===== src/rtl/multi_tone_gen.sv =====
// Multi-channel square-wave tone generator: per-channel dividers with steady,
// siren and burst modes, OR-mixed onto one registered speaker pin.
module multi_tone_gen #(
    parameter int NUM_CH = 4,
    parameter int DIV_W  = 16,
    parameter int LEN_W  = 12,
    parameter int ALT_W  = 24,
    localparam int CH_W  = (NUM_CH > 1) ? $clog2(NUM_CH) : 1
) (
    input  logic              clk,
    input  logic              rst,
    input  logic              wr_en,
    input  logic [CH_W-1:0]   wr_ch,
    input  logic [1:0]        wr_mode,
    input  logic [DIV_W-1:0]  wr_hp,
    input  logic [LEN_W-1:0]  wr_len,
    output logic [NUM_CH-1:0] tone_out,
    output logic [NUM_CH-1:0] busy,
    output logic [NUM_CH-1:0] done,
    output logic              speaker
);

    typedef enum logic [1:0] {
        M_OFF    = 2'b00,
        M_STEADY = 2'b01,
        M_SIREN  = 2'b10,
        M_BURST  = 2'b11
    } mode_e;

    mode_e             mode_q [NUM_CH];
    mode_e             mode_d [NUM_CH];
    logic [DIV_W-1:0]  hp_q   [NUM_CH];
    logic [DIV_W-1:0]  hp_d   [NUM_CH];
    logic [DIV_W-1:0]  cnt_q  [NUM_CH];
    logic [DIV_W-1:0]  cnt_d  [NUM_CH];
    logic [LEN_W-1:0]  len_q  [NUM_CH];
    logic [LEN_W-1:0]  len_d  [NUM_CH];
    logic [NUM_CH-1:0] tone_q, tone_d;
    logic [NUM_CH-1:0] done_q, done_d;
    logic [ALT_W-1:0]  alt_q, alt_d;
    logic              spk_q, spk_d;

    // Low siren phase halves the period, clamped so it never reaches zero.
    function automatic logic [DIV_W-1:0] half_period(input mode_e mode,
                                                     input logic [DIV_W-1:0] hp,
                                                     input logic phase_hi);
        logic [DIV_W-1:0] h;
        h = hp >> 1;
        if (mode != M_SIREN || phase_hi) return hp;
        if (h == '0) return DIV_W'(1);
        return h;
    endfunction

    always_comb begin
        alt_d  = alt_q + ALT_W'(1);
        spk_d  = |tone_q;
        tone_d = tone_q;
        done_d = '0;
        for (int c = 0; c < NUM_CH; c++) begin
            mode_d[c] = mode_q[c];
            hp_d[c]   = hp_q[c];
            cnt_d[c]  = cnt_q[c];
            len_d[c]  = len_q[c];
            if (wr_en && int'(wr_ch) == c) begin
                // A write wins over any toggle event falling on the same edge.
                if (wr_hp == '0 || (mode_e'(wr_mode) == M_BURST && wr_len == '0))
                    mode_d[c] = M_OFF;
                else
                    mode_d[c] = mode_e'(wr_mode);
                hp_d[c]   = wr_hp;
                len_d[c]  = wr_len;
                cnt_d[c]  = wr_hp - DIV_W'(1);
                tone_d[c] = 1'b0;
            end else if (mode_q[c] != M_OFF) begin
                if (cnt_q[c] != '0) begin
                    cnt_d[c] = cnt_q[c] - DIV_W'(1);
                end else begin
                    cnt_d[c] = half_period(mode_q[c], hp_q[c], alt_q[ALT_W-1]) - DIV_W'(1);
                    if (mode_q[c] == M_BURST) begin
                        if (len_q[c] > LEN_W'(1)) begin
                            tone_d[c] = ~tone_q[c];
                            len_d[c]  = len_q[c] - LEN_W'(1);
                        end else begin
                            tone_d[c] = 1'b0;
                            mode_d[c] = M_OFF;
                            len_d[c]  = '0;
                            done_d[c] = 1'b1;
                        end
                    end else begin
                        tone_d[c] = ~tone_q[c];
                    end
                end
            end
        end
    end

    always_ff @(posedge clk) begin
        if (rst) begin
            alt_q  <= '0;
            spk_q  <= 1'b0;
            tone_q <= '0;
            done_q <= '0;
            for (int c = 0; c < NUM_CH; c++) begin
                mode_q[c] <= M_OFF;
                hp_q[c]   <= '0;
                cnt_q[c]  <= '0;
                len_q[c]  <= '0;
            end
        end else begin
            alt_q  <= alt_d;
            spk_q  <= spk_d;
            tone_q <= tone_d;
            done_q <= done_d;
            for (int c = 0; c < NUM_CH; c++) begin
                mode_q[c] <= mode_d[c];
                hp_q[c]   <= hp_d[c];
                cnt_q[c]  <= cnt_d[c];
                len_q[c]  <= len_d[c];
            end
        end
    end

    always_comb begin
        busy = '0;
        for (int c = 0; c < NUM_CH; c++)
            busy[c] = (mode_q[c] != M_OFF);
    end

    assign tone_out = tone_q;
    assign done     = done_q;
    assign speaker  = spk_q;

endmodule

===== config.mk =====
export PLATFORM = asap7
export DESIGN_NAME = multi_tone_gen
export DESIGN_NICKNAME = d
export VERILOG_FILES = /design/src/rtl/multi_tone_gen.sv
export SDC_FILE = /design/constraint.sdc
export NUM_CORES = 1
export LEC_CHECK = 0
export ABC_AREA = 0
export BUFFER_PORTS_ARGS = -buffer_cell BUFx2_ASAP7_75t_R
export CELL_PAD_IN_SITES_DETAIL_PLACEMENT = 1
export CELL_PAD_IN_SITES_GLOBAL_PLACEMENT = 1
export CORE_UTILIZATION = 40
export CORNER = WC
export DETAILED_ROUTE_END_ITERATION = 8
export PLACE_DENSITY_LB_ADDON = 0.1
export SLEW_MARGIN = 25
export SYNTH_ARGS = -nofsm -noshare
export SYNTH_HDL_FRONTEND = slang
export SYNTH_SLANG_ARGS = --single-unit

===== constraint.sdc =====
# times in ps, capacitances in fF
create_clock -name clk -period 1125 [get_ports clk]
set_input_delay 56.25 -clock clk [delete_from_list [all_inputs] [get_ports clk]]
set_output_delay 56.25 -clock clk [all_outputs]
set_load 0.5 [all_outputs]

==> results of run 1 <==
layout make-up:
cell class	instances	area, µm²
fill	3068	297
multi-input combinational	1180	125
sequential	217	63.3
clock buffer	26	7.16
timing repair buffer	77	7.10
tap	166	4.84
inverter	63	2.83
clock inverter	2	0.146
worst max path at each step:
stage / endpoint / depth (start not counted)
finish: cnt_q[0][14]$_SDFFE_PP0P_ / 8
global route: cnt_q[0][14]$_SDFFE_PP0P_ / 8
CTS: cnt_q[0][14]$_SDFFE_PP0P_ / 8
detailed placement: cnt_q[0][14]$_SDFFE_PP0P_ / 8
global placement: cnt_q[0][14]$_SDFFE_PP0P_ / 8
floorplan: alt_q[23]$_SDFF_PP0_ / 8
critical path, delay by kind of cell (launching register included):
| kind | cells | cell delay (ps) |
|---|---|---|
| buf+inv | 1 | 123 |
| flops | 1 | 171 |
| simple gates | 7 | 431 |
sequential cells by signal (all words and copies together) (netlist names):
register	count
speaker	1
hp_q	64
len_q	48
done	4
tone_out	4
cnt_q	64
mode_q	8
alt_q	24
stage by stage:
stage / hold slack, ps / cells / power (mW) / util (%) / setup WS [ps]
floorplan: 66.5 / 1670 / 0.345 / - / 457
global placement: 95.5 / 1688 / 0.359 / 39.6 / 384
detailed placement: 96.5 / 1688 / 0.359 / 39.6 / 371
CTS: 1.98 / 1725 / 0.533 / 41.1 / 370
global route: 0.272 / 1731 / 0.547 / 41.5 / 338
finish: 6.03 / 1731 / 0.531 / 41.5 / 362
where the power goes:
part / switching, mW / internal, mW / total, mW
registers: 0.0125 / 0.195 / 0.208
logic: 0.0718 / 0.0744 / 0.148
clock network: 0.0694 / 0.105 / 0.175
total: 0.154 / 0.374 / 0.531
layout by cell type, fill, tap and decap left out, drive strengths merged, types with 64 or more instances in the layout:
| master | Yosys | final |
|---|---|---|
| INV | 63 | 65 |
| AND2 | 84 | 84 |
| OR3 | 64 | 64 |
| NAND2 | 118 | 118 |
| AO21 | 91 | 91 |
| DFFHQN | 217 | 217 |
| OA211 | 110 | 110 |
| OA21 | 133 | 133 |
| BUF | 210 | 103 |
| AND3 | 94 | 94 |
| AND4 | 123 | 123 |
per-layer routing:
layer / global-route usage (%) / vias to the layer above
M1: - / 5822
M2: 26.2 / 8969
M3: 21.8 / 606
M4: 1.84 / 52
M5: 1.01 / 2
M6: 0 / 2
M7: 0.0547 / -
kinds of logic (layout without fill, tap and decap cells):
logic type                count (synthesis)  in the layout  synth area share (%)
and+or+nand+nor                         616            616                  27.9
AOI/OAI and AO/OA                       509            509                  28.3
buffers and inverters                   273            168                  8.78
DFF                                     217            217                  30.7
xor gates and xnor gates                 55             55                  4.28
timing repair:
action / CTS / global route
setup endpoints to repair: 0 / 0
hold buffers: 9 / 0
endpoints found under the hold margin: 21 / 0
==> metrics, run 1 <==
status finished, final reports clean; relative slew slack 29.0%; height of the die 24.7 µm; final hold violation count 0; Critical Path AT 859 ps; Final ANT Viol Nets 0; overall global routing resource usage 10.5%; CTS tree built; #FFs+latches synth 217; fmax 1310 MHz; Iter 0 DRT Violations 448; M3 WL 2720 µm; num rows 83; synthesized area per cell 0.123 µm²; total length of routed M4 wires 331 µm; Core Area 507 µm²; Synth-to-Final Area Change 1.94%; clk sinks 217; R2R Path End cnt_q[0][14]$_SDFFE_PP0P_; peak supply drop 1.47 mV; Synth area leader DFFHQNx1; Clock Root Buffer BUFx8; Worst path most repeated cell AND4x1; CP startpoint alt_q[23]$_SDFF_PP0_; fin area 210 µm²; Pre-antenna DRT Iters 6; reg2reg path depth 8; final setup vio count 0; RSZ-0062 raised after global routing no; Synth Instances 1670; sequential-to-total area share from yosys stat 30.7%; Synth cell types 36; share of cells above drive strength 1 34.0%; syn_nets 1705; top cells by area, synth DFFHQNx1 (31%), BUFx2 (7.4%), OA21x2 (6.6%); share of the synthesized area in the top cell type 30.7%; # diodes 0; DIE AREA 610 µm²; nets 1590; Crit Path Class reg2reg; Cell Pwr Density 2530 nW/µm²; DR vias 15500; top layer in use M7; reg-to-reg startpoint alt_q[23]$_SDFF_PP0_; Avg WL per Cell 3.17 µm; Post-CTS Resized 0; Static Leak 2710 nW; Hold Path Depth 2; worst skew pair latency 124 ps; gp weighted congestion 0.589; Min-Delay Startpoint wr_hp[10]; Synth top cells by count DFFHQNx1 (217), BUFx2 (209), OA21x2 (133), AND4x1 (123), NAND2x1 (118); IO Count 48; Die Span X 24.7 µm; PortBufs 47; CP max stage cell DFFHQNx2; Setup crit start kind flop; CP cell instances BUFx2 -> AND4x1 -> OR4x1 -> AND4x1 -> AND4x1 -> AND3x1 -> AND5x1 -> OR3x1; Post-CTS Setup Inserts 0; CP max stage delay 171 ps; Hold Path End hp_q[0][10]$_SDFFE_PP0P_; Period minus WS final 763 ps; ys flop type DFFHQNx1; Max Transition Viols Final 0; maximum number of pins on one net before global-route repair 95; clock buffer depth 3; maxcap violations 0; Reg clk slew, reported paths 22 ps; cell area after synthesis 206 µm²; number of synthesis warnings 1; Reg2Reg Setup Slack 362 ps; nature of the critical path endpoint flop; drt drc 0; Worst EP required 1221 ps; TritonCTS buffer count 16; placed cell areas 201 µm²; Fin Clk Skew 13.1 ps; setup TNS 0 ps; GRT overflow 0; placed wire-length estimate 3770 µm; crit path max fanout 31; H-tree levels 1; vias in the first global route 14100; period utilization 67.8%; worst min path class in2reg; most frequent cell after synthesis DFFHQNx1; Routed WL 5480 µm; wl on M2 2370 µm; worst slew pin tran 227 ps; Async SR Flop Fraction 0%; Vias per Instance 8.93; Initial Util 40.7%; first-pass GRT wire length 8180 µm
Power figures use the tool's default switching activity.
==> run 2, diff against run 1 <==
==> constraint.sdc (replaced) <==
# times in ps, capacitances in fF
create_clock -name clk -period 780 [get_ports clk]
set_input_delay 39 -clock clk [delete_from_list [all_inputs] [get_ports clk]]
set_output_delay 39 -clock clk [all_outputs]
set_load 0.5 [all_outputs]
==> run 2 against run 1 <==
Compared with the run above: clock power up 33%; via count rose by 2.2%; largest power group unchanged; critical path type unchanged; worst hold slack got worse by 1.6 ps; worst setup slack worse by 290 ps; register-to-register slack got worse by 290 ps.
==> metrics, run 2 (synthesis gave the netlist of run 1 again) <==
Reg2Reg Setup Slack 77 ps (-285 ps); Clock Root Buffer BUFx8; peak supply drop 1.45 mV (-1.4%); DR vias 15800 (+2.2%); Hold Path Depth 3 (+1); Period minus WS final 703 ps (-59.6 ps); Post-CTS Resized 0 (unchanged); overall global routing resource usage 10.7% (+0.17 points); final setup vio count 0 (unchanged); drt drc 0 (unchanged); height of the die 24.7 µm (unchanged); fmax 1420 MHz (+8.5%); Fill cells 3081 (+0.42%); Largest regs cnt_q x64, hp_q x64, len_q x48; Pint 0.522 mW (+39%); fin area 211 µm² (+0.51%); Net Switching 0.222 mW (+45%); gp weighted congestion 0.579 (-1.6%); period utilization 90.1% (+22 points); worst slew pin tran 222 ps (-5.10 ps); Cell Pwr Density 3540 nW/µm² (+40%); Vias per Instance 8.93 (about the same); Hold Path End mode_q[1][1]$_SDFFE_PP0P_; CTS tree built; Worst EP required 877 ps (-344 ps); Setup crit start kind flop; commonest cells after routing, fill and taps aside DFFHQNx1 (216), OA21x2 (133), AND4x1 (123); Reg clk slew, reported paths 22 ps (about the same); reg-to-reg startpoint alt_q[0]$_SDFF_PP0_; Placed Instances 1706 (+1.1%); setup TNS 0 ps (unchanged); Core Area 507 µm² (unchanged); # hold bufs at CTS 35 (+26); pre-CTS setup slack 85.1 ps (-286 ps); Sw Share 29.7% (+0.81 points); first-pass GRT wire length 8290 µm (+1.4%); IO Count 48 (unchanged); part of the power in combinational logic 28.9% (+1.0 points); DIE AREA 610 µm² (unchanged); GRT overflow 0 (unchanged); M3 WL 2760 µm (+1.4%); Fin Clk Skew 11.5 ps (-1.59 ps); Avg WL per Cell 3.18 µm (+0.24%); worst min path class in2reg; share of cells above drive strength 1 35.5% (+1.5 points); PortBufs 47 (unchanged); crit path max fanout 6 (-81%); vias in the first global route 14200 (+0.74%); placed cell areas 202 µm² (+0.74%); sequential power share 40.0% (+0.8 points); Crit Path Class reg2reg; Max Transition Viols Final 0 (unchanged); most common cell after layout, fill and taps aside DFFHQNx1; Static Leak 2710 nW (about the same); Post-CTS Setup Inserts 0 (unchanged); Hold Slack 4.45 ps (-1.58 ps); status finished, final reports clean; H-tree levels 1 (unchanged); reg2reg path depth 8 (unchanged); num rows 83 (unchanged); nets 1630 (+2.5%); maxcap violations 0 (unchanged); Layout Utilization 41.7% (+0.21 points); TritonCTS buffer count 16 (unchanged); Routed WL 5620 µm (+2.4%); final hold violation count 0 (unchanged); maximum number of pins on one net before global-route repair 61 (-36%); Clk pwr share 31.1% (-1.8 points); total length of routed M4 wires 353 µm (+6.6%); clk sinks 217 (unchanged); nature of the critical path endpoint flop; PnR worst setup slack 77.0 ps (-285 ps); Iter 0 DRT Violations 417 (-6.9%); Initial Util 40.7% (unchanged); Final Non-Filler Cells 1769 (+2.2%); Critical Path AT 800 ps (-59 ps); Final ANT Viol Nets 0 (unchanged); Die Span X 24.7 µm (unchanged); relative slew slack 30.6% (+1.6 points); Pre-antenna DRT Iters 4 (-2); placed wire-length estimate 3910 µm (+3.6%); # diodes 0 (unchanged); clock buffer depth 3 (unchanged); R2R Path End alt_q[23]$_SDFF_PP0_; Min-Delay Startpoint rst; overall power 0.747 mW (+41%); worst skew pair latency 122 ps (-2 ps); RSZ-0062 raised after global routing no; Synth-to-Final Area Change 2.46%; wl on M2 2440 µm (+3.0%)
-- run 2: changes by cell type in the layout (fill, tap and decap cells not counted) --
cell      before  now
BUFx5          2    4
DFFHQNx1     215  216
INVx3          2    1
BUFx24         3    1
INVx5          1    2
BUFx12f        4    0
BUFx3          5    7
BUFx6f         1    2
BUFx4f         3    5
BUFx2         64  103
BUFx16f       16   14
DFFHQNx2       2    1
-- run 2: power groups by stage --
stage	Clock [mW]	Sequential, mW	Combinational [mW]
2_1_floorplan	0	0.303	0.193
3_3_place_gp	0	0.307	0.211
3_5_place_dp	0	0.307	0.212
4_1_cts	0.235	0.299	0.215
5_1_grt	0.243	0.300	0.225
6_report	0.232	0.299	0.216
-- run 2: final cells by class --
cell class	count	area, µm²	area share (%)
multi-input cells	1180	125	59.1
clock inverters	2	0.175	0.0828
inverters	63	2.83	1.34
well taps	166	4.84	2.29
clock buffers	24	6.33	2.99
flip-flops and latches	217	63.3	30.0
repair buffers	117	9.00	4.26
-- run 2: worst max path at each step --
stage | start | cells past startpoint | to | slack (ps)
6_report | alt_q[0]$_SDFF_PP0_ | 8 | alt_q[23]$_SDFF_PP0_ | 77
5_1_grt | alt_q[0]$_SDFF_PP0_ | 8 | alt_q[23]$_SDFF_PP0_ | 54
4_1_cts | alt_q[0]$_SDFF_PP0_ | 8 | alt_q[23]$_SDFF_PP0_ | 76
3_5_place_dp | alt_q[0]$_SDFF_PP0_ | 8 | alt_q[23]$_SDFF_PP0_ | 85
3_3_place_gp | alt_q[0]$_SDFF_PP0_ | 8 | alt_q[23]$_SDFF_PP0_ | 92
2_1_floorplan | alt_q[0]$_SDFF_PP0_ | 8 | alt_q[23]$_SDFF_PP0_ | 112
-- run 2: worst max-delay path, stage by stage (launching register included) --
cell      delay (ps)
DFFHQNx1         100
OR5x1            100
OR4x1             92
OR5x1             96
OR3x1             68
OR3x1             68
OR4x1             71
XOR2x2            53
AND2x2            29
-- run 2: routing by layer --
metal  GRT usage [%]  part of all wire [%]
M5             0.940                   1.2
M2              26.9                    43
M6                 0                     0
M4              1.61                   6.3
M7                 0                     0
M3              22.2                    49
==> run 3, diff against run 2 <==
==> constraint.sdc (replaced) <==
# times in ps, capacitances in fF
create_clock -name clk -period 910 [get_ports clk]
set_input_delay 45.5 -clock clk [delete_from_list [all_inputs] [get_ports clk]]
set_output_delay 45.5 -clock clk [all_outputs]
set_load 0.5 [all_outputs]
==> run 3 against run 2 <==
Compared with the run above: final area decreased by 0.41%; combinational power decreased by 15%; die area unchanged; worst setup slack improved by 110 ps; critical path type unchanged; critical endpoint is now cnt_q[2][14]$_SDFFE_PP0P_; largest cell class unchanged.
==> metrics, run 3 (synthesis gave the netlist of run 1 again) <==
wl on M2 2430 µm (-0.53%); Max Transition Viols Final 0 (unchanged); peak supply drop 1.26 mV (-13%); height of the die 24.7 µm (unchanged); Critical Path AT 820 ps (+20 ps); Reg clk slew, reported paths 23 ps (about the same); # diodes 0 (unchanged); reg-to-reg startpoint alt_q[23]$_SDFF_PP0_; Avg WL per Cell 3.15 µm (-0.96%); clk sinks 217 (unchanged); Final ANT Viol Nets 0 (unchanged); worst min path class in2reg; Critical path buffers and inverters 0 (unchanged); CP delay by family, top simple AND/OR/NAND/NOR gates; CP startpoint alt_q[23]$_SDFF_PP0_; placed cell areas 201 µm² (-0.55%); Cell Pwr Density 3050 nW/µm² (-14%); clock buffer depth 3 (unchanged); Min-Delay Startpoint wr_len[0]; Fin Clk Skew 12.2 ps (+0.747 ps); Layout Utilization 41.5% (-0.17 points); num rows 83 (unchanged); CP max stage cell DFFHQNx2; CTS tree built; Vias per Instance 8.84 (-1.0%); Post-CTS Resized 0 (unchanged); period utilization 79.4% (-11 points); drt drc 0 (unchanged); total length of routed M4 wires 308 µm (-13%); M3 WL 2710 µm (-1.6%); Static Leak 2690 nW (-0.67%); Reg2Reg Setup Slack 187 ps (+110 ps); final hold violation count 0 (unchanged); Synth-to-Final Area Change 2.04%; Clock Root Buffer BUFx8; maximum number of pins on one net before global-route repair 82 (+34%); nets 1613 (-1.0%); Largest regs cnt_q x64, hp_q x64, len_q x48; Routed WL 5520 µm (-1.8%); Fill cells 3083 (+0.065%); fmax 1380 MHz (-2.7%); worst skew pair latency 124 ps (+2 ps); gp weighted congestion 0.596 (+2.8%); DIE AREA 610 µm² (unchanged); Core Area 507 µm² (unchanged); commonest cells after routing, fill and taps aside DFFHQNx1 (216), OA21x2 (133), AND4x1 (123); vias in the first global route 14000 (-1.4%); Die Span X 24.7 µm (unchanged); crit path max fanout 24 (+18); TritonCTS buffer count 16 (unchanged); Worst EP required 1007 ps (+130 ps); DR vias 15500 (-1.9%); PortBufs 47 (unchanged); GRT overflow 0 (unchanged); H-tree levels 1 (unchanged); Initial Util 40.7% (unchanged); placed wire-length estimate 3800 µm (-2.7%); status finished, final reports clean; CP max stage delay 162 ps (+62 ps); relative slew slack 27.9% (-2.7 points); Iter 0 DRT Violations 483 (+16%); fin area 210 µm² (-0.41%); first-pass GRT wire length 8210 µm (-1.0%); CP cell instances NAND2x1 -> OR2x2 -> AND2x2 -> OR3x1 -> AND4x1 -> AND5x1 -> AND3x1 -> OR2x2; overall global routing resource usage 10.6% (-0.12 points); Worst path most repeated cell OR2x2; setup TNS 0 ps (unchanged); Period minus WS final 723 ps (+19.8 ps); most common cell after layout, fill and taps aside DFFHQNx1; worst slew pin tran 231 ps (+8.58 ps); nature of the critical path endpoint flop; Pre-antenna DRT Iters 4 (unchanged); share of cells above drive strength 1 34.9% (-0.61 points); Setup crit start kind flop; Crit Path Class reg2reg; final setup vio count 0 (unchanged); IO Count 48 (unchanged); maxcap violations 0 (unchanged); RSZ-0062 raised after global routing no
## run 3: cell count changes in the layout (fill, tap and decap cells not counted)
cell	before	now
BUFx6f	2	3
BUFx3	7	4
BUFx16f	14	15
BUFx4f	5	3
BUFx12	0	1
BUFx5	4	1
BUFx2	103	93
## run 3: worst min-delay path: stages
cell and delay, ps:
BUFx2 36, AO221x1 42, AND2x2 28
## run 3: per-layer routing
| layer | global-route usage [%] | share of wire, % |
|---|---|---|
| M4 | 1.56 | 5.6 |
| M7 | 0 | 0 |
| M2 | 26.5 | 44 |
| M6 | 0 | 0 |
| M5 | 1.07 | 1.2 |
| M3 | 21.9 | 49 |
## run 3: path summary, 6_finish.rpt
path | end | depth (start not counted)
max | cnt_q[2][14]$_SDFFE_PP0P_ | 8
min | len_q[3][0]$_SDFFE_PP0P_ | 3
max reg2reg | cnt_q[2][14]$_SDFFE_PP0P_ | 8
min reg2reg | alt_q[13]$_SDFF_PP0_ | 2
## run 3: cell type report
class | instances | area, µm² | share of cell area (%)
Multi-Input combinational cell | 1180 | 125 | 59.3
Sequential cell | 217 | 63.3 | 30.1
Timing Repair Buffer | 100 | 8.02 | 3.81
Clock buffer | 26 | 6.43 | 3.06
Tap cell | 166 | 4.84 | 2.30
Inverter | 63 | 2.83 | 1.34
Clock inverter | 2 | 0.175 | 0.0831
## run 3: timing repair
item,4_1_cts,5_1_grt
hold endpoints to repair,80,1
setup buffers,0,0
hold buffers,29,1
## run 3: per-stage QoR
stage | setup WS, ps | hold slack, ps | power [mW] | instances
after floorplan | 242 | 55.8 | 0.425 | 1670
after global placement | 205 | 95.3 | 0.444 | 1693
after detailed placement | 197 | 96.5 | 0.444 | 1693
after CTS | 189 | 1.16 | 0.643 | 1750
after global routing | 165 | 4.10 | 0.661 | 1754
final | 187 | 10.6 | 0.642 | 1754
## run 3: power by group
group	switching [mW]	total (mW)	internal (mW)
clock	0.0867	0.202	0.115
combinational	0.0898	0.184	0.0923
sequential	0.0147	0.256	0.241
